[src/rtl/uart_pkg.sv]
// Shared UART definitions: transmit FSM states, framing constants and a parity
// helper that the receiver also uses.
package uart_pkg;

    localparam int OVERSAMPLE = 16;
    localparam int DATA_W     = 8;

    typedef enum logic [2:0] {
        ST_IDLE,
        ST_POP,
        ST_WAIT1,
        ST_WAIT2,
        ST_START,
        ST_DATA,
        ST_PARITY,
        ST_STOP
    } tx_state_e;

    // Parity bit for a whole character; bit 7 is excluded in 7-bit mode.
    function automatic logic parity_of(input logic [7:0] data,
                                       input logic       bit8,
                                       input logic       odd_n_even);
        logic [7:0] masked;
        masked = bit8 ? data : {1'b0, data[6:0]};
        return (^masked) ^ odd_n_even;
    endfunction

endpackage

[src/rtl/uart_tx_serializer_if.sv]
// Pop interface between the transmit FIFO and the serializer.
interface uart_tx_serializer_if;
    import uart_pkg::*;

    logic              fifo_empty;
    logic [DATA_W-1:0] fifo_data;
    logic              fifo_read_n;

    modport master (input fifo_empty, input fifo_data, output fifo_read_n);
    modport slave  (output fifo_empty, output fifo_data, input fifo_read_n);

endinterface

[src/rtl/uart_bit_timer.sv]
// Baud-tick counter and data-bit counter for the transmit engine.
module uart_bit_timer #(
    parameter int OVERSAMPLE = 16
) (
    input  logic clock,
    input  logic reset_n,
    input  logic clear,
    input  logic run,
    input  logic baud_en,
    input  logic count_bits,
    input  logic bit8,
    output logic bit_done,
    output logic last_bit
);

    localparam logic [3:0] TICK_LAST = 4'(OVERSAMPLE - 1);

    logic [3:0] tick_q, tick_d;
    logic [2:0] bit_cnt_q, bit_cnt_d;

    assign bit_done = run & baud_en & (tick_q == TICK_LAST);
    assign last_bit = (bit_cnt_q == (bit8 ? 3'd7 : 3'd6));

    always_comb begin
        tick_d    = tick_q;
        bit_cnt_d = bit_cnt_q;
        if (clear) begin
            tick_d    = '0;
            bit_cnt_d = '0;
        end else if (run && baud_en) begin
            tick_d = bit_done ? 4'd0 : tick_q + 4'd1;
            if (bit_done && count_bits)
                bit_cnt_d = bit_cnt_q + 3'd1;
        end
    end

    always_ff @(posedge clock) begin
        if (!reset_n) begin
            tick_q    <= '0;
            bit_cnt_q <= '0;
        end else begin
            tick_q    <= tick_d;
            bit_cnt_q <= bit_cnt_d;
        end
    end

endmodule

[src/rtl/uart_tx_serializer.sv]
// UART transmit engine: pops bytes from the TX FIFO and shifts them out as
// start / 7-8 data / optional parity / stop frames on the 16x baud enable.
module uart_tx_serializer #(
    parameter int OVERSAMPLE = uart_pkg::OVERSAMPLE,
    parameter int DATA_W     = uart_pkg::DATA_W
) (
    input  logic                        clock,
    input  logic                        reset_n,
    input  logic                        baud_en,
    input  logic                        bit8,
    input  logic                        parity_en,
    input  logic                        odd_n_even,
    uart_tx_serializer_if.master        fifo,
    output logic                        tx,
    output logic                        tx_busy,
    output logic                        txrdy
);
    import uart_pkg::*;

    // state  | meaning
    // IDLE   | line high, waiting for FIFO data; POP | one-cycle read strobe
    // WAIT1/2| FIFO read latency; START/DATA/PARITY/STOP | one bit time each

    tx_state_e         state_q, state_d;
    logic [DATA_W-1:0] shreg_q, shreg_d;
    logic              par_q, par_d;
    logic              bit8_q, bit8_d;
    logic              par_en_q, par_en_d;
    logic              tx_q, tx_d;
    logic              rd_n_q, rd_n_d;
    logic              busy_q, busy_d;
    logic              tmr_clear, tmr_run, bit_done, last_bit;

    uart_bit_timer #(.OVERSAMPLE(OVERSAMPLE)) u_bit_timer (
        .clock      (clock),
        .reset_n    (reset_n),
        .clear      (tmr_clear),
        .run        (tmr_run),
        .baud_en    (baud_en),
        .count_bits (state_q == ST_DATA),
        .bit8       (bit8_q),
        .bit_done   (bit_done),
        .last_bit   (last_bit)
    );

    always_comb begin
        state_d   = state_q;
        shreg_d   = shreg_q;
        par_d     = par_q;
        bit8_d    = bit8_q;
        par_en_d  = par_en_q;
        tmr_clear = 1'b0;
        tmr_run   = 1'b0;
        case (state_q)
            ST_IDLE:  if (!fifo.fifo_empty) state_d = ST_POP;
            ST_POP:   state_d = ST_WAIT1;
            ST_WAIT1: state_d = ST_WAIT2;
            ST_WAIT2: begin
                // Frame format is frozen here so mid-frame changes are ignored.
                state_d   = ST_START;
                shreg_d   = fifo.fifo_data;
                par_d     = odd_n_even;
                bit8_d    = bit8;
                par_en_d  = parity_en;
                tmr_clear = 1'b1;
            end
            ST_START: begin
                tmr_run = 1'b1;
                if (bit_done) state_d = ST_DATA;
            end
            ST_DATA: begin
                tmr_run = 1'b1;
                if (bit_done) begin
                    par_d   = par_q ^ shreg_q[0];
                    shreg_d = shreg_q >> 1;
                    if (last_bit) state_d = par_en_q ? ST_PARITY : ST_STOP;
                end
            end
            ST_PARITY: begin
                tmr_run = 1'b1;
                if (bit_done) state_d = ST_STOP;
            end
            ST_STOP: begin
                tmr_run = 1'b1;
                if (bit_done) state_d = fifo.fifo_empty ? ST_IDLE : ST_POP;
            end
            default:  state_d = ST_IDLE;
        endcase

        // Outputs are registered from the next state so they align with entry.
        case (state_d)
            ST_START:  tx_d = 1'b0;
            ST_DATA:   tx_d = shreg_d[0];
            ST_PARITY: tx_d = par_d;
            default:   tx_d = 1'b1;
        endcase
        rd_n_d = (state_d != ST_POP);
        busy_d = (state_d != ST_IDLE);
    end

    always_ff @(posedge clock) begin
        if (!reset_n) begin
            state_q  <= ST_IDLE;
            shreg_q  <= '0;
            par_q    <= 1'b0;
            bit8_q   <= 1'b0;
            par_en_q <= 1'b0;
            tx_q     <= 1'b1;
            rd_n_q   <= 1'b1;
            busy_q   <= 1'b0;
        end else begin
            state_q  <= state_d;
            shreg_q  <= shreg_d;
            par_q    <= par_d;
            bit8_q   <= bit8_d;
            par_en_q <= par_en_d;
            tx_q     <= tx_d;
            rd_n_q   <= rd_n_d;
            busy_q   <= busy_d;
        end
    end

    assign tx               = tx_q;
    assign tx_busy          = busy_q;
    assign txrdy            = ~busy_q;
    assign fifo.fifo_read_n = rd_n_q;

endmodule

[src/flat_wrapper.sv]
// flat-port wrapper written by rule: the top's interface ports become plain ports
module uart_tx_serializer_flat import uart_pkg::*;
#(
    parameter int OVERSAMPLE = uart_pkg::OVERSAMPLE,
    parameter int DATA_W     = uart_pkg::DATA_W
)
  (clock, reset_n, baud_en, bit8, parity_en, odd_n_even, tx, tx_busy, txrdy, fifo_fifo_empty, fifo_fifo_data, fifo_fifo_read_n);
  uart_tx_serializer_if fifo_i ();
  input  logic clock;
  input  logic reset_n;
  input  logic baud_en;
  input  logic bit8;
  input  logic parity_en;
  input  logic odd_n_even;
  output logic tx;
  output logic tx_busy;
  output logic txrdy;
  input wire logic [$bits(fifo_i.fifo_empty)-1:0] fifo_fifo_empty;
  input wire logic [$bits(fifo_i.fifo_data)-1:0] fifo_fifo_data;
  output wire logic [$bits(fifo_i.fifo_read_n)-1:0] fifo_fifo_read_n;
  assign fifo_i.fifo_empty = fifo_fifo_empty;
  assign fifo_i.fifo_data = fifo_fifo_data;
  assign fifo_fifo_read_n = fifo_i.fifo_read_n;
  uart_tx_serializer #(.OVERSAMPLE(OVERSAMPLE), .DATA_W(DATA_W)) u_core (.clock(clock), .reset_n(reset_n), .baud_en(baud_en), .bit8(bit8), .parity_en(parity_en), .odd_n_even(odd_n_even), .fifo(fifo_i), .tx(tx), .tx_busy(tx_busy), .txrdy(txrdy));
endmodule
[config.mk]
export PLATFORM = ihp-sg13g2
export DESIGN_NAME = uart_tx_serializer_flat
export DESIGN_NICKNAME = d
export VERILOG_FILES = /design/src/rtl/uart_pkg.sv /design/src/rtl/uart_tx_serializer_if.sv /design/src/rtl/uart_bit_timer.sv /design/src/rtl/uart_tx_serializer.sv /design/src/flat_wrapper.sv
export SDC_FILE = /design/constraint.sdc
export NUM_CORES = 1
export LEC_CHECK = 0
export BUFFER_PORTS_ARGS = -buffer_cell sg13g2_buf_2
export CAP_MARGIN = 10
export CORE_AREA = 18 18 81 84
export DETAILED_ROUTE_END_ITERATION = 10
export DIE_AREA = 0 0 99 102
export PLACE_DENSITY = 0.83
export SETUP_SLACK_MARGIN = 0.2
export SLEW_MARGIN = 20
export SYNTH_ARGS = -nofsm -noshare
export SYNTH_HDL_FRONTEND = slang
export SYNTH_SLANG_ARGS = --single-unit
[constraint.sdc]
create_clock -name clock -period 3.3 [get_ports clock]
set_clock_uncertainty 0.2 [all_clocks]
set_input_delay 0.99 -clock clock [delete_from_list [all_inputs] [get_ports clock]]
set_output_delay 0.99 -clock clock [all_outputs]
set_load 0.01 [all_outputs]
==> results_dict.tcl, run 1 <==
set metrics [dict create \
    synth_comb_area_leader "simple AND/OR/NAND/NOR gates" \
    nWellTaps 0 \
    drt-pass1-iter-count 4 \
    start_kind "primary input" \
    core_um2 4010 \
    die_y_um 102 \
    synthTopCellsByArea "dfrbpq_1, a21oi_1, nand2_1" \
    synth_compound_area_frac 0.1329 \
    cap_violations 0 \
    synth_top_area_share 0.5131 \
    avgViaCountPerCell 5.548 \
    synth_flop_cell "dfrbpq_1" \
    hold_path.class "reg2reg" \
    p_per_area_nw_per_um2 207.7 \
    grt_pass1_vias 1089 \
    antenna_cells 0 \
    ys_warn_count 1 \
    synth_xor_area_frac 0.05068 \
    clock_latency_ps 200 \
    fin_nets 203 \
    gp_congestion 0.4701 \
    cp_data_arrival_time_ps 2020 \
    clkTransAtPathRegs_ps 60 \
    clock-sinks 24 \
    synth_cell_types 32 \
    cts_buffer_depth 2 \
    cp_max_fo 8 \
    finalMaxSlewViolations 0 \
    fin_tns_setup_ps 0 \
    rows 17 \
    ant_nets 0 \
    via_count 1032 \
    ios 19 \
    die-area_um2 10100 \
    grt_first_pass_wirelength_um 6350 \
    synth_mux_area_frac 0.01584 \
    rsz0062_at_grt "no" \
    postCtsSetupRepairBufs 0 \
    setup_viol 0 \
    hold_ws_ps 107.8 \
    synth-seq-cells 24 \
    holdBufCountCts 0 \
    fmax_mhz 468.6 \
    switchingPower_w 0.00009056 \
    cts_max_level 2 \
    io_buffers 18 \
    vdd.ir_drop.worst_v 0.001609 \
    synthSimpleGateAreaFrac 0.2265 \
    internal_power_w 0.0004566 \
    switching_share 0.1655 \
    wl_um 3513 \
    drv_fanout 0 \
    syn_avg_cell_area_um2 16.37 \
    synth_area_leader_cell "dfrbpq_1" \
    cts_tree "done" \
    power.static_leakage_nw 93.90 \
    p_comb_frac 0.096 \
    drc 0 \
    hpwlAfterDp_um 2845 \
    grt_util_all_layers 0.05674 \
    overflow 0 \
    antenna_found_initial 0 \
    die_w_um 99 \
    synth_area_um2 2292 \
    cts_root_buf "buf_2" \
    path_cells "buf_2, nand4_1, buf_1, nor4_1, mux2_1, o21ai_1, a21oi_1" \
    syn_inst 140 \
    seq_area_frac_synth 0.5131 \
    fin_crit_sh 0.6467 \
    grt_max_degree 9 \
    period_needed_ps 2134 \
    layout-drive-gt1-share 0.1505 \
    final_cell_mix "dfrbpq_1, tiehi, buf_2" \
    outcome "complete, no violations" \
    hold_violations 0 \
    post_cts_resized 0 \
    cp_slowest_cell "nor4_1" \
    seqPwrFrac 0.745 \
    avgRoutedWirePerCell_um 18.89 \
    cp.required_ps 3190 \
    critPathKind "in2reg" \
    pwr-share-clk 0.159 \
    drt_iter0_markers 159 \
    worstMarginPinSlew_ps 323.4 \
    end_kind "flop" \
    slew_headroom 0.8710 \
    syn_to_final_growth_pct 14.96 \
    cts_buffers 5 \
    slowest_delay_ps 230 \
    initial_utilization 0.5715 \
]
## final cells by class
class                      count  area, um^2
fill                         215        1375
clock buffer                   5       45.36
tie                           24       174.2
inverter                       9       48.99
multi-input combinational     99       976.1
timing repair buffer          25       214.1
sequential                    24        1176
## worst paths after layout
kind,slack (ps),start,cells after the start,end
max,1170,baud_en,7,u_core.tx$_SDFF_PN1_
min,110,u_core.par_en_q$_SDFFE_PN0P_,2,u_core.par_en_q$_SDFFE_PN0P_
max reg2reg,1600,u_core.state_q[2]$_SDFF_PN0_,7,u_core.tx$_SDFF_PN1_
min reg2reg,110,u_core.par_en_q$_SDFFE_PN0P_,2,u_core.par_en_q$_SDFFE_PN0P_
## registers in the layout, indices dropped and copies added, names as in the netlist
signal,flops
u_core.par_q,1
u_core.state_q,3
u_core.tx_busy,1
u_core.tx,1
u_core.par_en_q,1
u_core.u_bit_timer.tick_q,4
u_core.fifo.fifo_read_n,1
u_core.shreg_q,8
u_core.bit8_q,1
u_core.u_bit_timer.bit_cnt_q,3
## Yosys cell counts (all sizes together), types with 4 or more instances
library cell	instances
xor2	5
a21oi	14
a22oi	8
nor3	5
o21ai	4
buf	7
nor2	15
dfrbpq	24
and2	8
nand2	16
inv	9
## per-layer routing
metal / global-route usage / wire (um) / up-vias
Metal1: - / - / 560
Metal2: 0.1486 / 1936 / 446
Metal3: 0.08361 / 1484 / 26
Metal4: 0.001410 / 92 / 0
Metal5: 0 / 0 / -
## power groups by stage
stage	logic (W)	registers [W]	clock network, W
5_1_grt	0.0000600	0.000407	0.000104
6_report	0.0000526	0.000408	0.0000868
4_1_cts	0.0000521	0.000407	0.0000907
3_3_place_gp	0.0000505	0.000415	0
2_1_floorplan	0.0000378	0.000414	0
3_5_place_dp	0.0000519	0.000415	0
## critical path, delay by kind of cell
family / cells / cell delay, ps
buffers and inverters: 2 / 260
AO/OA/AOI/OAI: 2 / 120
multiplexers: 1 / 220
AND/OR/NAND/NOR: 2 / 440
## kinds of logic after synthesis
family	Yosys count
multiplexers	2
AO/OA/AOI/OAI	30
other	1
flip-flops	24
buffers and inverters	16
XOR/XNOR	8
AND/OR/NAND/NOR	59
## metrics by stage
step	utilization	worst slack (ps)	instance area, um^2	cells	power (W)
2_1_floorplan	-	1227	2459	163	0.0004520
3_3_place_gp	0.6457	1054	2589	181	0.0004654
3_5_place_dp	0.6457	950.8	2589	181	0.0004672
4_1_cts	0.6570	1170	2635	186	0.0005502
5_1_grt	0.6570	1073	2635	186	0.0005710
6_report	0.6570	1166	2635	186	0.0005473
(Power assumes the default switching activity.)
==> run 2, diff against run 1 <==
Settings changed: ABC_AREA set to 1, CORE_AREA 18 18 81 84 to unset, CORE_UTILIZATION set to 55, DIE_AREA 0 0 99 102 to unset, PLACE_DENSITY 0.83 to 0.79.
Clock period 3.3 ns to 2.1 ns, I/O delays scaled along.
==> results_dict.tcl, run 2 <==
set metrics [dict create \
    outcome "complete, no violations" \
    overflow 0 \
    fmax_mhz 630.2 \
    die_w_um 97.31 \
    fin_crit_sh 0.7556 \
    ios 19 \
    place_ws_ps 315.6 \
    p_per_area_nw_per_um2 333.0 \
    power.static_leakage_nw 84.60 \
    cp_max_fo 6 \
    ys_warn_count 1 \
    grt_util_all_layers 0.05591 \
    gp_congestion 0.4768 \
    setup_viol 0 \
    cts_buffer_depth 2 \
    clkTransAtPathRegs_ps 70 \
    avgViaCountPerCell 5.369 \
    nWellTaps 0 \
    cp_data_arrival_time_ps 1460 \
    postCtsSetupRepairBufs 0 \
    hold_violations 0 \
    antenna_found_initial 0 \
    rows 16 \
    synth-seq-cells 24 \
    start_kind "primary input" \
    drt-pass1-iter-count 4 \
    drv_fanout 0 \
    worstMarginPinSlew_ps 259.6 \
    cts_max_level 2 \
    synth_commonest_cells "nand2_1, dfrbpq_1, nor2_1, inv_1, a21oi_1" \
    rsz0062_at_grt "no" \
    drc 0 \
    grt_max_degree 9 \
    hold_path.class "reg2reg" \
    layout-drive-gt1-share 0.1604 \
    wl_um 3245 \
    ant_nets 0 \
    syn_inst 140 \
    cts_tree "done" \
    clock_latency_ps 200 \
    io_buffers 18 \
    holdBufCountCts 0 \
    critPathKind "in2reg" \
    slowest_delay_ps 160 \
    synthTopCellsByArea "dfrbpq_1, nand2_1, a21oi_1" \
    synth_cell_types 20 \
    finalMaxSlewViolations 0 \
    period_needed_ps 1587 \
    syn_to_final_growth_pct 17.84 \
    fin_tns_setup_ps 0 \
    via_count 1004 \
    synth_area_leader_cell "dfrbpq_1" \
    final_cell_mix "nand2_1, dfrbpq_1, tiehi" \
    initial_utilization 0.5703 \
    vdd.ir_drop.worst_v 0.006197 \
    grt_pass1_vias 1062 \
    slew_headroom 0.8965 \
    avgRoutedWirePerCell_um 17.35 \
    seq_area_frac_synth 0.5506 \
    hpwlAfterDp_um 2695 \
    drt_iter0_markers 57 \
    synth_flop_cell "dfrbpq_1" \
    cap_violations 0 \
    grt_first_pass_wirelength_um 5882 \
    top_regs "u_core.shreg_q x8, u_core.u_bit_timer.tick_q x4" \
    hold_ws_ps 102.9 \
    fin_nets 204 \
    core_um2 3745 \
    die-area_um2 9469 \
    power_w 0.0008380 \
    synth_top_area_share 0.5506 \
    path_cells "buf_2, nand2_2, nor2_2, nand2_2, nor2_2, buf_1, a22oi_1, a21oi_1" \
    largest_reg_flops 8 \
    yosysMostFrequentCell "nand2_1" \
    layout_commonest_cell "nand2_1" \
    fin_ws_ps 513.2 \
    die_y_um 97.31 \
    syn_avg_cell_area_um2 15.25 \
    cp_slowest_cell "buf_1" \
    cts_root_buf "buf_2" \
    antenna_cells 0 \
    cp.required_ps 1970 \
    clock-sinks 24 \
    end_kind "flop" \
    top_register "u_core.shreg_q" \
    post_cts_resized 0 \
    synth_area_um2 2136 \
    cts_buffers 5 \
]
[run 2: worst paths after layout]
| kind | slack [ps] | from | depth (start not counted) | endpoint |
|---|---|---|---|---|
| setup / recovery | 510 | baud_en | 8 | u_core.shreg_q[4]$_SDFFE_PN0P_ |
| hold / removal | 100 | u_core.u_bit_timer.tick_q[1]$_SDFFE_PP0P_ | 2 | u_core.u_bit_timer.tick_q[1]$_SDFFE_PP0P_ |
| setup reg to reg | 680 | u_core.state_q[0]$_SDFF_PN0_ | 8 | u_core.tx$_SDFF_PN1_ |
| hold reg to reg | 100 | u_core.u_bit_timer.tick_q[1]$_SDFFE_PP0P_ | 2 | u_core.u_bit_timer.tick_q[1]$_SDFFE_PP0P_ |
[run 2: layout make-up]
class / count / area (um^2)
flip-flops and latches: 24 / 1176
fillers: 199 / 1228
repair buffers: 21 / 185.1
clock buffers: 5 / 45.36
tie cells: 24 / 174.2
inverters: 15 / 81.65
multi-input cells: 98 / 854.6
[run 2: metal layers]
layer,wire length [um],GRT usage,part of all wire,vias up
Metal5,0,0,0,-
Metal4,31,0,0.0096,0
Metal1,-,-,-,549
Metal2,1946,0.1525,0.60,445
Metal3,1267,0.08083,0.39,10
[run 2: logic make-up after synthesis]
group	synth area share
and+or+nand+nor	0.2702
buffers and inverters	0.04589
other	0.003399
DFF	0.5506
xor gates and xnor gates	0.01360
AOI/OAI and AO/OA	0.1163
[run 2: critical path: cells and delay by family]
| family | cells | cell delay (ps) |
|---|---|---|
| AO/OA/AOI/OAI | 2 | 180 |
| buffers and inverters | 2 | 220 |
| AND/OR/NAND/NOR | 4 | 420 |
[run 2: power breakdown]
part	switching, W	internal [W]	total, W
Clock	0.0000871	0.0000477	0.000135
Combinational	0.0000387	0.0000261	0.0000648
Sequential	0.00000652	0.000632	0.000638
Total	0.000132	0.000706	0.000838
[run 2: metrics by stage]
step / cells / util / instance area [um^2]
floorplan: 163 / - / 2302
global placement: 182 / 0.6599 / 2471
detailed placement: 182 / 0.6599 / 2471
CTS: 187 / 0.6720 / 2517
global route: 187 / 0.6720 / 2517
finish: 187 / 0.6720 / 2517
==> run 3, diff against run 2 <==
Settings changed: CORE_UTILIZATION 55 to 50, PLACE_DENSITY 0.79 to 0.76.
Clock period 2.1 ns to 1.4 ns, I/O delays scaled along.
==> results_dict.tcl, run 3 (synthesis gave the netlist of run 2 again) <==
set metrics [dict create \
    finalMaxSlewViolations 0 \
    avgViaCountPerCell 5.130 \
    ios 19 \
    largest_reg_flops 8 \
    syn_to_final_growth_pct 34.58 \
    r2r_start "u_core.state_q[2]$_SDFF_PN0_" \
    die_y_um 100.4 \
    cts_buffers 5 \
    cp.required_ps 1270 \
    grt_max_degree 9 \
    initial_utilization 0.5449 \
    fmax_mhz 764.2 \
    hold_path.class "reg2reg" \
    fin_crit_sh 0.9347 \
    nWellTaps 0 \
    path_cells "buf_16, nand2_2, nor2_2, nand2_2, buf_2, nand2_2, nand2_2, nor2_2, nand3_1, nand2_1, nand3_1" \
    start_kind "primary input" \
    fin_tns_setup_ps 0 \
    cts_buffer_depth 2 \
    busiest_layer "Metal2" \
    grt_util_all_layers 0.05296 \
    grt_use_metal4 0 \
    use_metal3 0.07913 \
    min_from "u_core.shreg_q[1]$_SDFFE_PN0P_" \
    drc 0 \
    min_path_cells 2 \
    cap_violations 0 \
    power_w 0.001282 \
    reg2reg_slack_ps 140 \
    io_buffers 18 \
    worstMarginPinSlew_ps 204.1 \
    gp_congestion 0.4945 \
    core_um2 3919 \
    end_kind "flop" \
    grt_first_pass_wirelength_um 5680 \
    final_cell_mix "buf_2, tiehi, dfrbpq_1" \
    cts_tree "done" \
    wl_um 3782 \
    period_needed_ps 1309 \
    metal2_usage 0.1404 \
    ff2ff_path_depth 10 \
    clock-sinks 24 \
    clkTransAtPathRegs_ps 60 \
    slowest_delay_ps 100 \
    overflow 0 \
    via_count 1062 \
    regToRegEndpoint "u_core.tx$_SDFF_PN1_" \
    die-area_um2 10070 \
    avgRoutedWirePerCell_um 18.27 \
    top_register "u_core.shreg_q" \
    drt_iter0_markers 78 \
    crit_top_cell "nand2_2" \
    antenna_found_initial 0 \
    p_per_area_nw_per_um2 446.0 \
    hold_end "u_core.shreg_q[1]$_SDFFE_PN0P_" \
    top_regs "u_core.shreg_q x8, u_core.u_bit_timer.tick_q x4" \
    fin_nets 224 \
    ant_nets 0 \
    slew_headroom 0.9186 \
    vdd.ir_drop.worst_v 0.003094 \
    cp_max_fo 4 \
    critPathKind "in2reg" \
    drv_fanout 0 \
    power.static_leakage_nw 83.07 \
    rsz0062_at_grt "yes" \
    grt_pass1_vias 994 \
    antenna_cells 0 \
    layout-drive-gt1-share 0.3333 \
    clock_latency_ps 200 \
    cts_root_buf "buf_2" \
    drt-pass1-iter-count 4 \
    cp_data_arrival_time_ps 1180 \
    layout_commonest_cell "buf_2" \
    outcome "complete, no violations" \
    cp_slowest_cell "buf_2" \
    die_w_um 100.4 \
    setup_viol 0 \
    hold_violations 0 \
    cts_max_level 2 \
    hpwlAfterDp_um 2750 \
    rows 16 \
]
run 3: critical path, delay by kind of cell:
kind	cells	cell delay (ps)
and+or+nand+nor	9	620
buffers and inverters	2	150
run 3: per-stage QoR:
step / util / hold WS [ps] / setup WS (ps) / cell area (um^2) / instances
floorplan: - / 64.50 / -22.80 / 2306 / 163
global placement: 0.6505 / 76.71 / -72.87 / 2549 / 192
detailed placement: 0.6505 / 87.42 / -96.71 / 2549 / 192
CTS: 0.6898 / 105.8 / 155.6 / 2703 / 202
global route: 0.7333 / 128.7 / 55.49 / 2874 / 207
finish: 0.7333 / 103.3 / 91.46 / 2874 / 207
run 3: worst max path at each step:
| stage | slack [ps] | end | from | cells past startpoint |
|---|---|---|---|---|
| 3_3_place_gp | -70 | u_core.tx$_SDFF_PN1_ | baud_en | 10 |
| 4_1_cts | 160 | u_core.shreg_q[3]$_SDFFE_PN0P_ | baud_en | 10 |
| 5_1_grt | 60 | u_core.fifo.fifo_read_n$_SDFF_PN1_ | u_core.state_q[2]$_SDFF_PN0_ | 10 |
| 3_5_place_dp | -100 | u_core.tx$_SDFF_PN1_ | baud_en | 10 |
| 2_1_floorplan | -20 | u_core.tx$_SDFF_PN1_ | baud_en | 9 |
| 6_report | 90 | u_core.tx$_SDFF_PN1_ | baud_en | 11 |
run 3: layer usage:
layer,wire (um),part of all wire
Metal5,0,0
Metal4,90,0.024
Metal2,2254,0.60
Metal3,1436,0.38
run 3: repair_timing:
action                                  4_1_cts  5_1_grt
pin swaps                                     5       22
endpoints found under the setup margin       16       22
gates cloned                                  0        0
gates resized for setup                      11       29
setup buffers                                 5        5
hold buffers                                  0        0
run 3: power by group:
| part | internal, W | switching, W |
|---|---|---|
| registers | 0.000950 | 0.0000103 |
| clock network | 0.0000714 | 0.000131 |
| logic | 0.0000524 | 0.0000664 |
run 3: area by class of cell:
class                           count  area, um^2
Sequential cell                    24        1185
Fill cell                         175        1045
Clock buffer                        5       45.36
Multi-Input combinational cell     98       961.6
Tie cell                           24       174.2
Timing Repair Buffer               41       422.8
Inverter                           15       85.28
